$ cat src/rtl/pipe_stage_if.sv
// pipe_stage_if -- payload handshake bundle for pipe_stage.
//
// Handshake rule for both the in_* and the out_* channel: a transfer
// happens on a rising clk edge where valid & ready are both 1. Once the
// producer raises valid it keeps valid and data stable until the transfer
// happens (or a flush/reset discards it). The consumer may drive ready
// independently of valid.
//
// Signals:
//   in_valid   upstream payload valid            (master -> stage)
//   in_ready   stage accepts payload this cycle  (stage -> master)
//   in_data    upstream payload, WIDTH bits      (master -> stage)
//   out_valid  downstream payload valid          (stage -> master)
//   out_ready  downstream accepts this cycle     (master -> stage)
//   out_data   downstream payload, WIDTH bits    (stage -> master)
//
// Modports:
//   slave   the pipe_stage side
//   master  the surrounding logic (upstream producer + downstream consumer)
interface pipe_stage_if #(
    parameter int unsigned WIDTH = 16
);
    logic             in_valid;
    logic             in_ready;
    logic [WIDTH-1:0] in_data;
    logic             out_valid;
    logic             out_ready;
    logic [WIDTH-1:0] out_data;

    modport slave (
        input  in_valid,
        input  in_data,
        input  out_ready,
        output in_ready,
        output out_valid,
        output out_data
    );

    modport master (
        output in_valid,
        output in_data,
        output out_ready,
        input  in_ready,
        input  out_valid,
        input  out_data
    );
endinterface

$ cat src/rtl/pipe_stage.sv
// pipe_stage -- one valid/ready pipeline register stage with flush and a
// saturating output-stall counter.
//
// Build option:
//   PIPE_STAGE_SKID_EN  defined   : main entry + skid entry; in_ready is a
//                                   flop output ("skid entry empty"), so no
//                                   combinational path out_ready -> in_ready.
//                       undefined : single entry; in_ready = ~out_valid | out_ready.
//   Both modes sustain one payload per cycle.
//
// Ports:
//   clk        clock, all state updates on its rising edge
//   rst        asynchronous active-high reset
//   flush      synchronous flush: drops every held payload and any input
//              offered that cycle; payload registers keep their contents
//   cnt_clr    synchronous clear of stall_cnt (wins over an increment)
//   bus        pipe_stage_if.slave handshake bundle (in_*/out_*)
//   stall_cnt  count of cycles with out_valid & ~out_ready, saturating
module pipe_stage #(
    parameter int unsigned      WIDTH   = 16,
    parameter logic [WIDTH-1:0] RST_VAL = '0
) (
    input  logic        clk,
    input  logic        rst,
    input  logic        flush,
    input  logic        cnt_clr,
    pipe_stage_if.slave bus,
    output logic [15:0] stall_cnt
);

    // Main entry: the register that drives out_data/out_valid directly.
    logic             mainValid;
    logic [WIDTH-1:0] mainData;

    logic inXfer;
    logic outXfer;
    logic stallNow;

    assign inXfer   = bus.in_valid & bus.in_ready;
    assign outXfer  = mainValid & bus.out_ready;
    assign stallNow = mainValid & ~bus.out_ready;

    assign bus.out_valid = mainValid;
    assign bus.out_data  = mainData;

`ifdef PIPE_STAGE_SKID_EN
    // Skid entry catches the one payload that may arrive while main is
    // full and stalled, because in_ready is only updated at the next edge.
    logic             skidValid;
    logic [WIDTH-1:0] skidData;

    assign bus.in_ready = ~skidValid;

    always_ff @(posedge clk or posedge rst) begin
        if (rst) begin
            mainValid <= 1'b0;
            skidValid <= 1'b0;
            mainData  <= RST_VAL;
            skidData  <= RST_VAL;
        end else if (flush) begin
            mainValid <= 1'b0;
            skidValid <= 1'b0;
        end else if (outXfer) begin
            // Main drains: refill from skid first to keep acceptance order.
            // in_ready is low whenever skid is full, so inXfer cannot
            // coincide with the skid-to-main move.
            if (skidValid) begin
                mainData  <= skidData;
                skidValid <= 1'b0;
            end else if (inXfer) begin
                mainData <= bus.in_data;
            end else begin
                mainValid <= 1'b0;
            end
        end else if (inXfer) begin
            if (mainValid) begin
                skidData  <= bus.in_data;
                skidValid <= 1'b1;
            end else begin
                mainData  <= bus.in_data;
                mainValid <= 1'b1;
            end
        end
    end
`else
    assign bus.in_ready = ~mainValid | bus.out_ready;

    always_ff @(posedge clk or posedge rst) begin
        if (rst) begin
            mainValid <= 1'b0;
            mainData  <= RST_VAL;
        end else if (flush) begin
            mainValid <= 1'b0;
        end else if (inXfer) begin
            // Covers both "empty" and "draining and refilling" cases.
            mainData  <= bus.in_data;
            mainValid <= 1'b1;
        end else if (outXfer) begin
            mainValid <= 1'b0;
        end
    end
`endif

    // Stall counter: independent of flush; clear has priority; saturates.
    always_ff @(posedge clk or posedge rst) begin
        if (rst) begin
            stall_cnt <= 16'd0;
        end else if (cnt_clr) begin
            stall_cnt <= 16'd0;
        end else if (stallNow && (stall_cnt != 16'hFFFF)) begin
            stall_cnt <= stall_cnt + 16'd1;
        end
    end

endmodule
$ cat src/flat_wrapper.sv
// flat-port wrapper written by rule: the top's interface ports become plain ports
module pipe_stage_flat 
#(
    parameter int unsigned      WIDTH   = 16,
    parameter logic [WIDTH-1:0] RST_VAL = '0
)
  (clk, rst, flush, cnt_clr, stall_cnt, bus_in_valid, bus_in_data, bus_out_ready, bus_in_ready, bus_out_valid, bus_out_data);
  pipe_stage_if #(.WIDTH(WIDTH)) bus_i ();
  input  logic clk;
  input  logic rst;
  input  logic flush;
  input  logic cnt_clr;
  output logic [15:0] stall_cnt;
  input wire logic [$bits(bus_i.in_valid)-1:0] bus_in_valid;
  input wire logic [$bits(bus_i.in_data)-1:0] bus_in_data;
  input wire logic [$bits(bus_i.out_ready)-1:0] bus_out_ready;
  output wire logic [$bits(bus_i.in_ready)-1:0] bus_in_ready;
  output wire logic [$bits(bus_i.out_valid)-1:0] bus_out_valid;
  output wire logic [$bits(bus_i.out_data)-1:0] bus_out_data;
  assign bus_i.in_valid = bus_in_valid;
  assign bus_i.in_data = bus_in_data;
  assign bus_i.out_ready = bus_out_ready;
  assign bus_in_ready = bus_i.in_ready;
  assign bus_out_valid = bus_i.out_valid;
  assign bus_out_data = bus_i.out_data;
  pipe_stage #(.WIDTH(WIDTH), .RST_VAL(RST_VAL)) u_core (.clk(clk), .rst(rst), .flush(flush), .cnt_clr(cnt_clr), .bus(bus_i), .stall_cnt(stall_cnt));
endmodule
$ cat config.mk
export PLATFORM = ihp-sg13g2
export DESIGN_NAME = pipe_stage_flat
export DESIGN_NICKNAME = d
export VERILOG_FILES = /design/src/rtl/pipe_stage_if.sv /design/src/rtl/pipe_stage.sv /design/src/flat_wrapper.sv
export SDC_FILE = /design/constraint.sdc
export NUM_CORES = 1
export LEC_CHECK = 0
export BUFFER_PORTS_ARGS = -buffer_cell sg13g2_buf_4
export CORE_UTILIZATION = 45
export DETAILED_ROUTE_END_ITERATION = 10
export PLACE_DENSITY = 0.73
export SYNTH_ARGS = -nofsm -noshare
export SYNTH_HDL_FRONTEND = slang
export SYNTH_SLANG_ARGS = --single-unit
$ cat constraint.sdc
create_clock -name clk -period 1.4 [get_ports clk]
set_clock_uncertainty 0.15 [all_clocks]
set_input_delay 0.21 -clock clk [delete_from_list [all_inputs] [get_ports clk]]
set_output_delay 0.21 -clock clk [all_outputs]
set_load 0.02 [all_outputs]
==> results.yml, run 1 <==
timing:
  fin_hold_ws_ns: 0.0306
  max_freq_ghz: 0.768
  final-setup-viol-count: 0
  drv_fanout: 0
  tightest_slew_ns: 0.306
  tns_ns: 0
  min_period_ns: 1.30
  finalCritPeriodShare: 0.930
  relSlewSlack: 0.878
  slew_violations: 0
  hold_viol_final: 0
  rsz0062_at_grt: "no"
critical_path:
  r2r_start: "u_core.stall_cnt[0]"
  end_kind: "flip-flop"
  crit_path_start_kind: "input pin"
  cp_data_arrival_time_ns: 1.26
  ff2ff_path_depth: 4
  r2r_slack_ns: 0.11
  worst_r2r_endpoint: "u_core.stall_cnt[15]"
  endpoint: "u_core.bus.out_data[12]"
  path_max_fanout: 7
  path_class: "in -> reg"
  cp_data_required_time_ns: 1.35
  startpoint: "flush"
status:
  status: "complete, no violations"
power_and_ir_drop:
  vdd_drop_max_v: 0.00705
  leakagePower_nw: 158
  power_density_mw_per_mm2: 562
floorplanning:
  die-area_sq_mm: 0.0129
  die_x_um: 114
  coreArea_sq_mm: 0.00591
  initial_core_util: 0.470
  die_h_um: 114
  n_tap_cell: 0
  num_io_pins: 56
  rows: 20
global_routing:
  grt_pass1_vias: 1314
  grt_max_degree: 9
  grt_remaining_overflow: 0
  grt_first_pass_wirelength_um: 8610
  track_usage: 0.0624
  antenna_found_initial: 0
placement:
  gp_congestion: 0.556
  port_buffers: 55
  dp_hpwl_um: 4310
synth:
  seq_area_frac_synth: 0.582
  syn_nets: 156
  ys_ff_latch: 33
  syn_area_sq_mm: 0.00278
  ys_types: 23
  synth_area_per_cell_sq_um: 20.7
  ys_warn_count: 1
  postSynthCellCount: 134
min_path:
  hp-class: "in -> reg"
routing:
  wl_per_cell_um: 25.3
  avgViaCountPerCell: 5.74
  drc: 0
  vias: 1229
  antenna_left: 0
  drt_iter0_drc: 103
  first_pass_iters: 4
  wl_um: 5410
final_layout:
  fin_util: 0.644
  final_layout_size_suffix_gt1_frac: 0.327
  final_nets: 231
  num_antenna_cells: 0
  area_growth_pct: 37.2
clock_tree:
  cts_root_buf: "buf_4"
  clock_path_buffers: 2
  cts_tree: "built"
  clk_latency_ns: 0.22
  cts_sinks: 33
  path_clk_slew_ns: 0.04
  htree_levels: 3
  cts_buffers: 9
  cts_setup_buffers: 0
run:
  maxCapViolCount: 0
-- power breakdown --
| part | total [W] | switching (W) | internal (W) |
|---|---|---|---|
| Clock | 0.000480 | 0.000230 | 0.000250 |
| Sequential | 0.00139 | 0.0000301 | 0.00136 |
| Combinational | 0.000267 | 0.000110 | 0.000157 |
-- metal layers --
metal / share of wire / track usage / routed length, um
Metal2: 0.51 / 0.153 / 2770
Metal3: 0.48 / 0.102 / 2600
Metal4: 0.0087 / 0 / 47
Metal5: 0 / 0 / 0
-- per-stage QoR --
stage | cells | total power (W) | instance area, sq um | setup slack (ns)
after floorplan | 134 | 0.00152 | 2780 | 0.107
after global placement | 196 | 0.00167 | 3610 | 0.165
after detailed placement | 196 | 0.00168 | 3610 | 0.111
after CTS | 214 | 0.00216 | 3810 | 0.0966
after global routing | 214 | 0.00222 | 3810 | 0.00735
final | 214 | 0.00214 | 3810 | 0.0987
-- cells by family after synthesis --
kind of cell / after synthesis / synth area share
muxes: 17 / 0.111
DFF: 33 / 0.582
AOI/OAI and AO/OA: 23 / 0.0771
buffers and inverters: 14 / 0.0451
and+or+nand+nor: 47 / 0.185
-- registers in the layout, summed over array words and instances, names as in the netlist --
signal	count
u_core.bus.out_valid	1
u_core.stall_cnt	16
u_core.bus.out_data	16
-- synth_stat cells --
| cell | count | share of area |
|---|---|---|
| nand3b_1 | 1 | 0.0046 |
| nor2b_1 | 3 | 0.0098 |
| o21ai_1 | 8 | 0.026 |
| nand4_1 | 5 | 0.020 |
| inv_1 | 8 | 0.016 |
| or3_1 | 2 | 0.0091 |
| nor2b_2 | 1 | 0.0046 |
| nor3_2 | 1 | 0.0059 |
| dfrbpq_1 | 33 | 0.58 |
| a221oi_1 | 1 | 0.0052 |
| and2_1 | 4 | 0.013 |
| a21oi_1 | 14 | 0.046 |
| buf_2 | 3 | 0.0098 |
| nand3_1 | 7 | 0.023 |
| and3_1 | 5 | 0.023 |
| nor2_1 | 3 | 0.0078 |
| and4_1 | 8 | 0.042 |
| nor3_1 | 5 | 0.016 |
| buf_1 | 1 | 0.0026 |
| mux2_1 | 17 | 0.11 |
| buf_8 | 2 | 0.017 |
| nor4_1 | 1 | 0.0039 |
| nand2_1 | 1 | 0.0026 |
-- worst min-delay path by stage --
stage | from | endpoint | slack, ns | depth (start not counted)
2_1_floorplan | flush | u_core.bus.out_valid | 0.11 | 1
3_3_place_gp | u_core.bus.out_data[6] | u_core.bus.out_data[6] | 0.16 | 1
3_5_place_dp | u_core.bus.out_data[0] | u_core.bus.out_data[0] | 0.16 | 1
4_1_cts | bus_in_data[9] | u_core.bus.out_data[9] | 0.03 | 2
5_1_grt | bus_in_data[9] | u_core.bus.out_data[9] | 0.01 | 2
6_report | bus_in_data[15] | u_core.bus.out_data[15] | 0.03 | 2
-- what timing repair did --
| action | CTS | global route |
|---|---|---|
| resized for setup | 0 | 2 |
| hold buffers | 2 | 0 |
| setup endpoints to repair | 0 | 2 |
| hold endpoints to repair | 5 | 0 |
-- area by class of cell --
type | instances | area, sq um
clock buffer | 9 | 131
clock inverter | 7 | 38.1
fill | 302 | 2100
inverter | 8 | 43.5
multi-input combinational | 87 | 1040
sequential | 33 | 1620
timing repair buffer | 70 | 945
-- layout by cell type, fill, tap and decap left out, types with 2 or more instances in the layout --
| cell | count |
|---|---|
| buf_2 | 2 |
| nand4_1 | 5 |
| nor3_1 | 5 |
| inv_1 | 15 |
| buf_4 | 64 |
| dlygate4sd3_1 | 2 |
| nand3_1 | 7 |
| o21ai_1 | 8 |
| mux2_1 | 17 |
| and2_1 | 4 |
| and3_1 | 5 |
| and4_1 | 7 |
| a21oi_1 | 14 |
| nor2_1 | 3 |
| nor2b_1 | 3 |
| dfrbpq_1 | 33 |
| or3_1 | 2 |
| buf_1 | 10 |
-- critical path, stage by stage --
cell and delay [ns]:
dlygate4sd3_1 0.37, buf_4 0.08, nor3_2 0.26, buf_2 0.17
mux2_1 0.16
No activity file was read; power rests on OpenSTA's default activity.
==> run 2, diff against run 1 <==
- RECOVER_POWER: default -> 100
==> run 2 against run 1 <==
  * Worst hold slack improved by 0.00089 ns
  * Die area unchanged
  * Final area fell by 6.7%
  * Combinational power is 19% lower
  * Sequential share of layout area is 3.1 points higher
  * Total power shrank 2.8%
  * Routed wire length increased by 0.31%
  * Via count is 0.41% higher
  * Critical path depth did not move
  * Flip-flop and latch count is the same
  * Count of clock-buffer cells in the layout unchanged
  * Non-clock buffer count is the same
==> results.yml, run 2 (synthesis results as in run 1) <==
clock_tree:
  path_clk_slew_ns: 0.04
  cts_root_buf: "buf_4"
  cts_sinks: 33
  htree_levels: 3
  cts_buffers: 9
  clk_latency_ns: 0.22
  cts_tree: "built"
  clock_path_buffers: 2
timing:
  finalCritPeriodShare: 0.959
  slew_violations: 0
  final-setup-viol-count: 0
  max_freq_ghz: 0.745
  rsz0062_at_grt: "no"
  hold_viol_final: 0
  tns_ns: 0
  drv_fanout: 0
  min_period_ns: 1.34
  relSlewSlack: 0.894
  tightest_slew_ns: 0.265
placement:
  placed_area_sq_mm: 0.00361
  placedCellCount: 196
  gp_congestion: 0.556
  port_buffers: 55
  dp_hpwl_um: 4310
global_routing:
  grt_pass1_vias: 1314
  grt_remaining_overflow: 0
  grt_first_pass_wirelength_um: 8610
  top_usage_layer: "Metal2"
  use_metal2: 0.153
  track_usage: 0.0624
  use_metal3: 0.102
  use_metal4: 0
  antenna_found_initial: 0
  grt_max_degree: 9
critical_path:
  crit_path_start_kind: "input pin"
  r2r_start: "u_core.stall_cnt[0]"
  path_class: "in -> reg"
  end_kind: "flip-flop"
  cp_data_required_time_ns: 1.35
  path_max_fanout: 8
  startpoint: "flush"
  cp_data_arrival_time_ns: 1.29
min_path:
  hold_path_startpoint: "bus_in_data[15]"
  hp-class: "in -> reg"
final_layout:
  final_cell_mix: "44 x buf_1, 33 x dfrbpq_1, 30 x buf_4, 17 x mux2_1, 15 x inv_1"
  final_area_sq_mm: 0.00356
  final_nets: 231
  final_layout_size_suffix_gt1_frac: 0.164
  nFillCells: 316
  fin_cells: 214
  layout_commonest_cell: "buf_1"
  num_antenna_cells: 0
  fin_util: 0.601
  area_growth_pct: 28.0
routing:
  drc: 0
  avgViaCountPerCell: 5.77
  wl_per_cell_um: 25.4
  first_pass_iters: 4
  vias: 1234
  wl_um: 5430
  drt_iter0_drc: 76
  antenna_left: 0
status:
  status: "complete, no violations"
floorplanning:
  rows: 20
  initial_core_util: 0.470
  num_io_pins: 56
  die_h_um: 114
  n_tap_cell: 0
  coreArea_sq_mm: 0.00591
  die_x_um: 114
  die-area_sq_mm: 0.0129
power_and_ir_drop:
  leakagePower_nw: 167
  vdd_drop_max_v: 0.00652
  power_density_mw_per_mm2: 585
run:
  maxCapViolCount: 0
## run 2: cell types whose count changed in the layout (fill, tap and decap cells not counted)
cell | previous run | this run
buf_1 | 10 | 44
buf_4 | 64 | 30
buf_8 | 1 | 0
dlygate4sd2_1 | 0 | 1
## run 2: routing by layer
layer,wire (um),up-vias
Metal1,-,666
Metal2,2820,562
Metal3,2600,6
Metal4,7,0
Metal5,0,-
## run 2: stage by stage
stage	setup slack (ns)	total power (W)	hold slack [ns]
after floorplan	0.107	0.00152	0.113
after global placement	0.165	0.00167	0.162
after detailed placement	0.111	0.00168	0.164
after CTS	0.0966	0.00216	0.0250
after global routing	0.0119	0.00216	0.0110
final	0.0581	0.00208	0.0315
## run 2: path summary, 6_finish.rpt
kind | to | slack [ns] | cells after the start
hold reg to reg | u_core.bus.out_data[10] | 0.17 | 1
min in group asynchronous | u_core.stall_cnt[4] | 0.30 | 2
hold / removal | u_core.bus.out_data[15] | 0.03 | 2
setup / recovery | u_core.bus.out_data[2] | 0.06 | 5
max in group asynchronous | u_core.stall_cnt[9] | 0.51 | 3
setup reg to reg | u_core.stall_cnt[15] | 0.12 | 4
## run 2: worst max-delay path, cell delays in order
cell and delay, ns:
dlygate4sd3_1 0.37, buf_4 0.08, nor3_2 0.23, buf_2 0.22, mux2_1 0.18
## run 2: layout make-up
cell class	instances	area, sq um	share of cell area
flip-flops and latches	33	1620	0.455
multi-input cells	87	1040	0.292
repair buffers	70	689	0.194
clock buffers	9	131	0.0367
inverters	8	43.5	0.0122
clock inverters	7	38.1	0.0107
## run 2: timing repair
action                                  4_1_cts  5_1_grt
setup buffers                                 0        0
hold endpoints to repair                      5        0
endpoints found under the setup margin        0        2
resized for setup                             0        2
hold buffers                                  2        0
## run 2: where the power goes
group          internal, W  switching [W]  total (W)
sequential         0.00136      0.0000259    0.00139
combinational     0.000105       0.000110   0.000215
clock             0.000250       0.000227   0.000478
total              0.00172       0.000363    0.00208
==> run 3, diff against run 2 <==
- ABC_AREA: default -> 1
==> run 3 against run 2 <==
  * The flow now finishes with violations (negative setup slack)
  * Fmax is 16% lower
  * Worst setup slack worse by 0.26 ns
  * Die area is 2.2% higher
  * Final area is 12% higher
  * Routed wire length is 9.4% higher
  * Non-clock buffer count is 27 higher
  * Critical path type is now reg -> reg
  * Critical endpoint is now u_core.stall_cnt[4]
  * Highest routed layer unchanged
==> results.yml, run 3 <==
clock_tree:
  htree_levels: 3
  cts_root_buf: "buf_4"
  path_clk_slew_ns: 0.04
  cts_tree: "built"
  cts_sinks: 33
  cts_buffers: 9
  clock_path_buffers: 2
  clk_latency_ns: 0.22
placement:
  dp_hpwl_um: 4700
  dp_slack_ns: -0.166
  port_buffers: 55
  gp_congestion: 0.555
  placedCellCount: 251
status:
  violations: "negative setup slack"
  status: "complete, but fails checks"
power_and_ir_drop:
  p_int_w: 0.00174
  vdd_drop_max_v: 0.00454
  power_frac_comb: 0.118
  clockPowerShare: 0.226
  power_density_mw_per_mm2: 534
  p_switching_w: 0.000389
  leakagePower_nw: 151
  power_frac_seq: 0.656
  swShare: 0.183
synth:
  synth_top_area_cell: "dfrbpq_1"
  syn_area_sq_mm: 0.00287
  ys_types: 18
  yosys-top-cells-count: "33 x dfrbpq_1, 33 x nand2_1, 18 x inv_1"
  ys.flop_type: "dfrbpq_1"
  ys_warn_count: 1
  synth_top_cell_area_share: 0.564
  postSynthCellCount: 168
  syn_nets: 190
  synth_area_per_cell_sq_um: 17.1
  synth_area_leaders: "dfrbpq_1 56%, mux2_1 10%, nand2_1 8.3%, nand3_1 5.1%, nor3_1 4.1%"
  ys_ff_latch: 33
  seq_area_frac_synth: 0.564
routing:
  wl_um: 5940
  antenna_left: 0
  wl_per_cell_um: 21.6
  first_pass_iters: 4
  avgViaCountPerCell: 5.33
  drc: 0
  vias: 1465
  drt_iter0_drc: 68
timing:
  slew_violations: 0
  relSlewSlack: 0.910
  max_freq_ghz: 0.623
  final-setup-viol-count: 16
  tns_ns: -2.86
  finalCritPeriodShare: 1.15
  hold_viol_final: 0
  fin_hold_ws_ns: 0.0137
  rsz0062_at_grt: "yes"
  min_period_ns: 1.61
  drv_fanout: 0
  tightest_slew_ns: 0.226
  timing.final.ws_setup_ns: -0.206
final_layout:
  layout_commonest_cell: "buf_1"
  num_antenna_cells: 0
  area_growth_pct: 38.9
  final_nets: 292
  fin_util: 0.665
  nFillCells: 302
  fin_cells: 275
  final_cell_mix: "69 x buf_1, 30 x buf_4, 29 x dfrbpq_1, 25 x inv_1, 19 x nand2_2"
  final_layout_size_suffix_gt1_frac: 0.218
critical_path:
  cp_data_required_time_ns: 1.36
  cp_common_cell: "nand2_2"
  max_stage_delay_ns: 0.19
  end_kind: "flip-flop"
  cp_data_arrival_time_ns: 1.56
  crit_path_start_kind: "flip-flop"
  path_max_fanout: 6
  worstPathCellList: "nand2_2, nor3_2, nand4_1, nor3_2, nand4_1, nor3_2, nand3_1, nand2_2, nand2_2, buf_8, nand2_2, nand2_1"
  slowest_stage: "dfrbpq_2"
  path_class: "reg -> reg"
floorplanning:
  die_x_um: 115
  num_io_pins: 56
  die_h_um: 115
  rows: 20
  coreArea_sq_mm: 0.00599
  die-area_sq_mm: 0.0132
  n_tap_cell: 0
  initial_core_util: 0.479
global_routing:
  grt_max_degree: 9
  track_usage: 0.0675
  top_usage_layer: "Metal2"
  grt_pass1_vias: 1537
  grt_first_pass_wirelength_um: 9630
  use_metal4: 0
  use_metal2: 0.173
  use_metal3: 0.105
  antenna_found_initial: 0
  grt_remaining_overflow: 0
min_path:
  hp-class: "in -> reg"
run:
  maxCapViolCount: 0
==> run 3: repair_timing <==
item / in CTS / in global routing
resized for setup: 10 / 11
setup endpoints to repair: 16 / 16
hold endpoints to repair: 2 / 0
hold buffers: 2 / 0
setup buffers: 5 / 1
==> run 3: power by group through the flow <==
stage / sequential (W) / combinational (W) / clock, W
global route: 0.00140 / 0.000272 / 0.000528
floorplan: 0.00146 / 0.0000825 / 0
detailed placement: 0.00141 / 0.000298 / 0
CTS: 0.00140 / 0.000303 / 0.000492
finish: 0.00140 / 0.000251 / 0.000480
global placement: 0.00141 / 0.000292 / 0
==> run 3: worst paths after layout <==
| kind | start | endpoint | slack [ns] | depth (start not counted) |
|---|---|---|---|---|
| min in group asynchronous | rst | u_core.stall_cnt[2] | 0.30 | 2 |
| hold / removal | bus_in_valid | u_core.bus.out_valid | 0.01 | 3 |
| hold reg to reg | u_core.stall_cnt[15] | u_core.stall_cnt[15] | 0.15 | 2 |
| setup reg to reg | u_core.stall_cnt[0] | u_core.stall_cnt[4] | -0.21 | 12 |
| setup / recovery | u_core.stall_cnt[0] | u_core.stall_cnt[4] | -0.21 | 12 |
| max in group asynchronous | rst | u_core.stall_cnt[5] | 0.50 | 3 |
==> run 3: stage by stage <==
stage	total power, W	cell area [sq um]
2_1_floorplan	0.00154	2880
3_3_place_gp	0.00170	3890
3_5_place_dp	0.00171	3890
4_1_cts	0.00220	4170
5_1_grt	0.00220	3980
6_report	0.00213	3980
==> run 3: final cells by class <==
class                           instances  area, sq um  area share
Clock buffer                            9          131      0.0328
Clock inverter                          7         38.1     0.00956
Inverter                               18         98.0      0.0246
Multi-Input combinational cell        111         1170       0.294
Sequential cell                        33         1620       0.408
Timing Repair Buffer                   97          924       0.232
==> run 3: logic make-up (layout without fill, tap and decap cells) <==
group | after synthesis | after routing | share of synthesized area
buffers and inverters | 24 | 131 | 0.0525
muxes | 16 | 16 | 0.101
AOI/OAI and AO/OA | 4 | 4 | 0.0127
DFF | 33 | 33 | 0.564
and+or+nand+nor | 91 | 91 | 0.270
==> run 3: layer usage <==
layer   wire length, um  part of all wire
Metal2             3100              0.52
Metal3             2780              0.47
Metal4               57            0.0096
Metal5                0                 0
==> run 3: worst max-delay path: cells and delay by family (launching register included) <==
family / cells / cell delay (ns)
flops: 1 / 0.19
buf+inv: 1 / 0.11
simple gates: 11 / 1.03
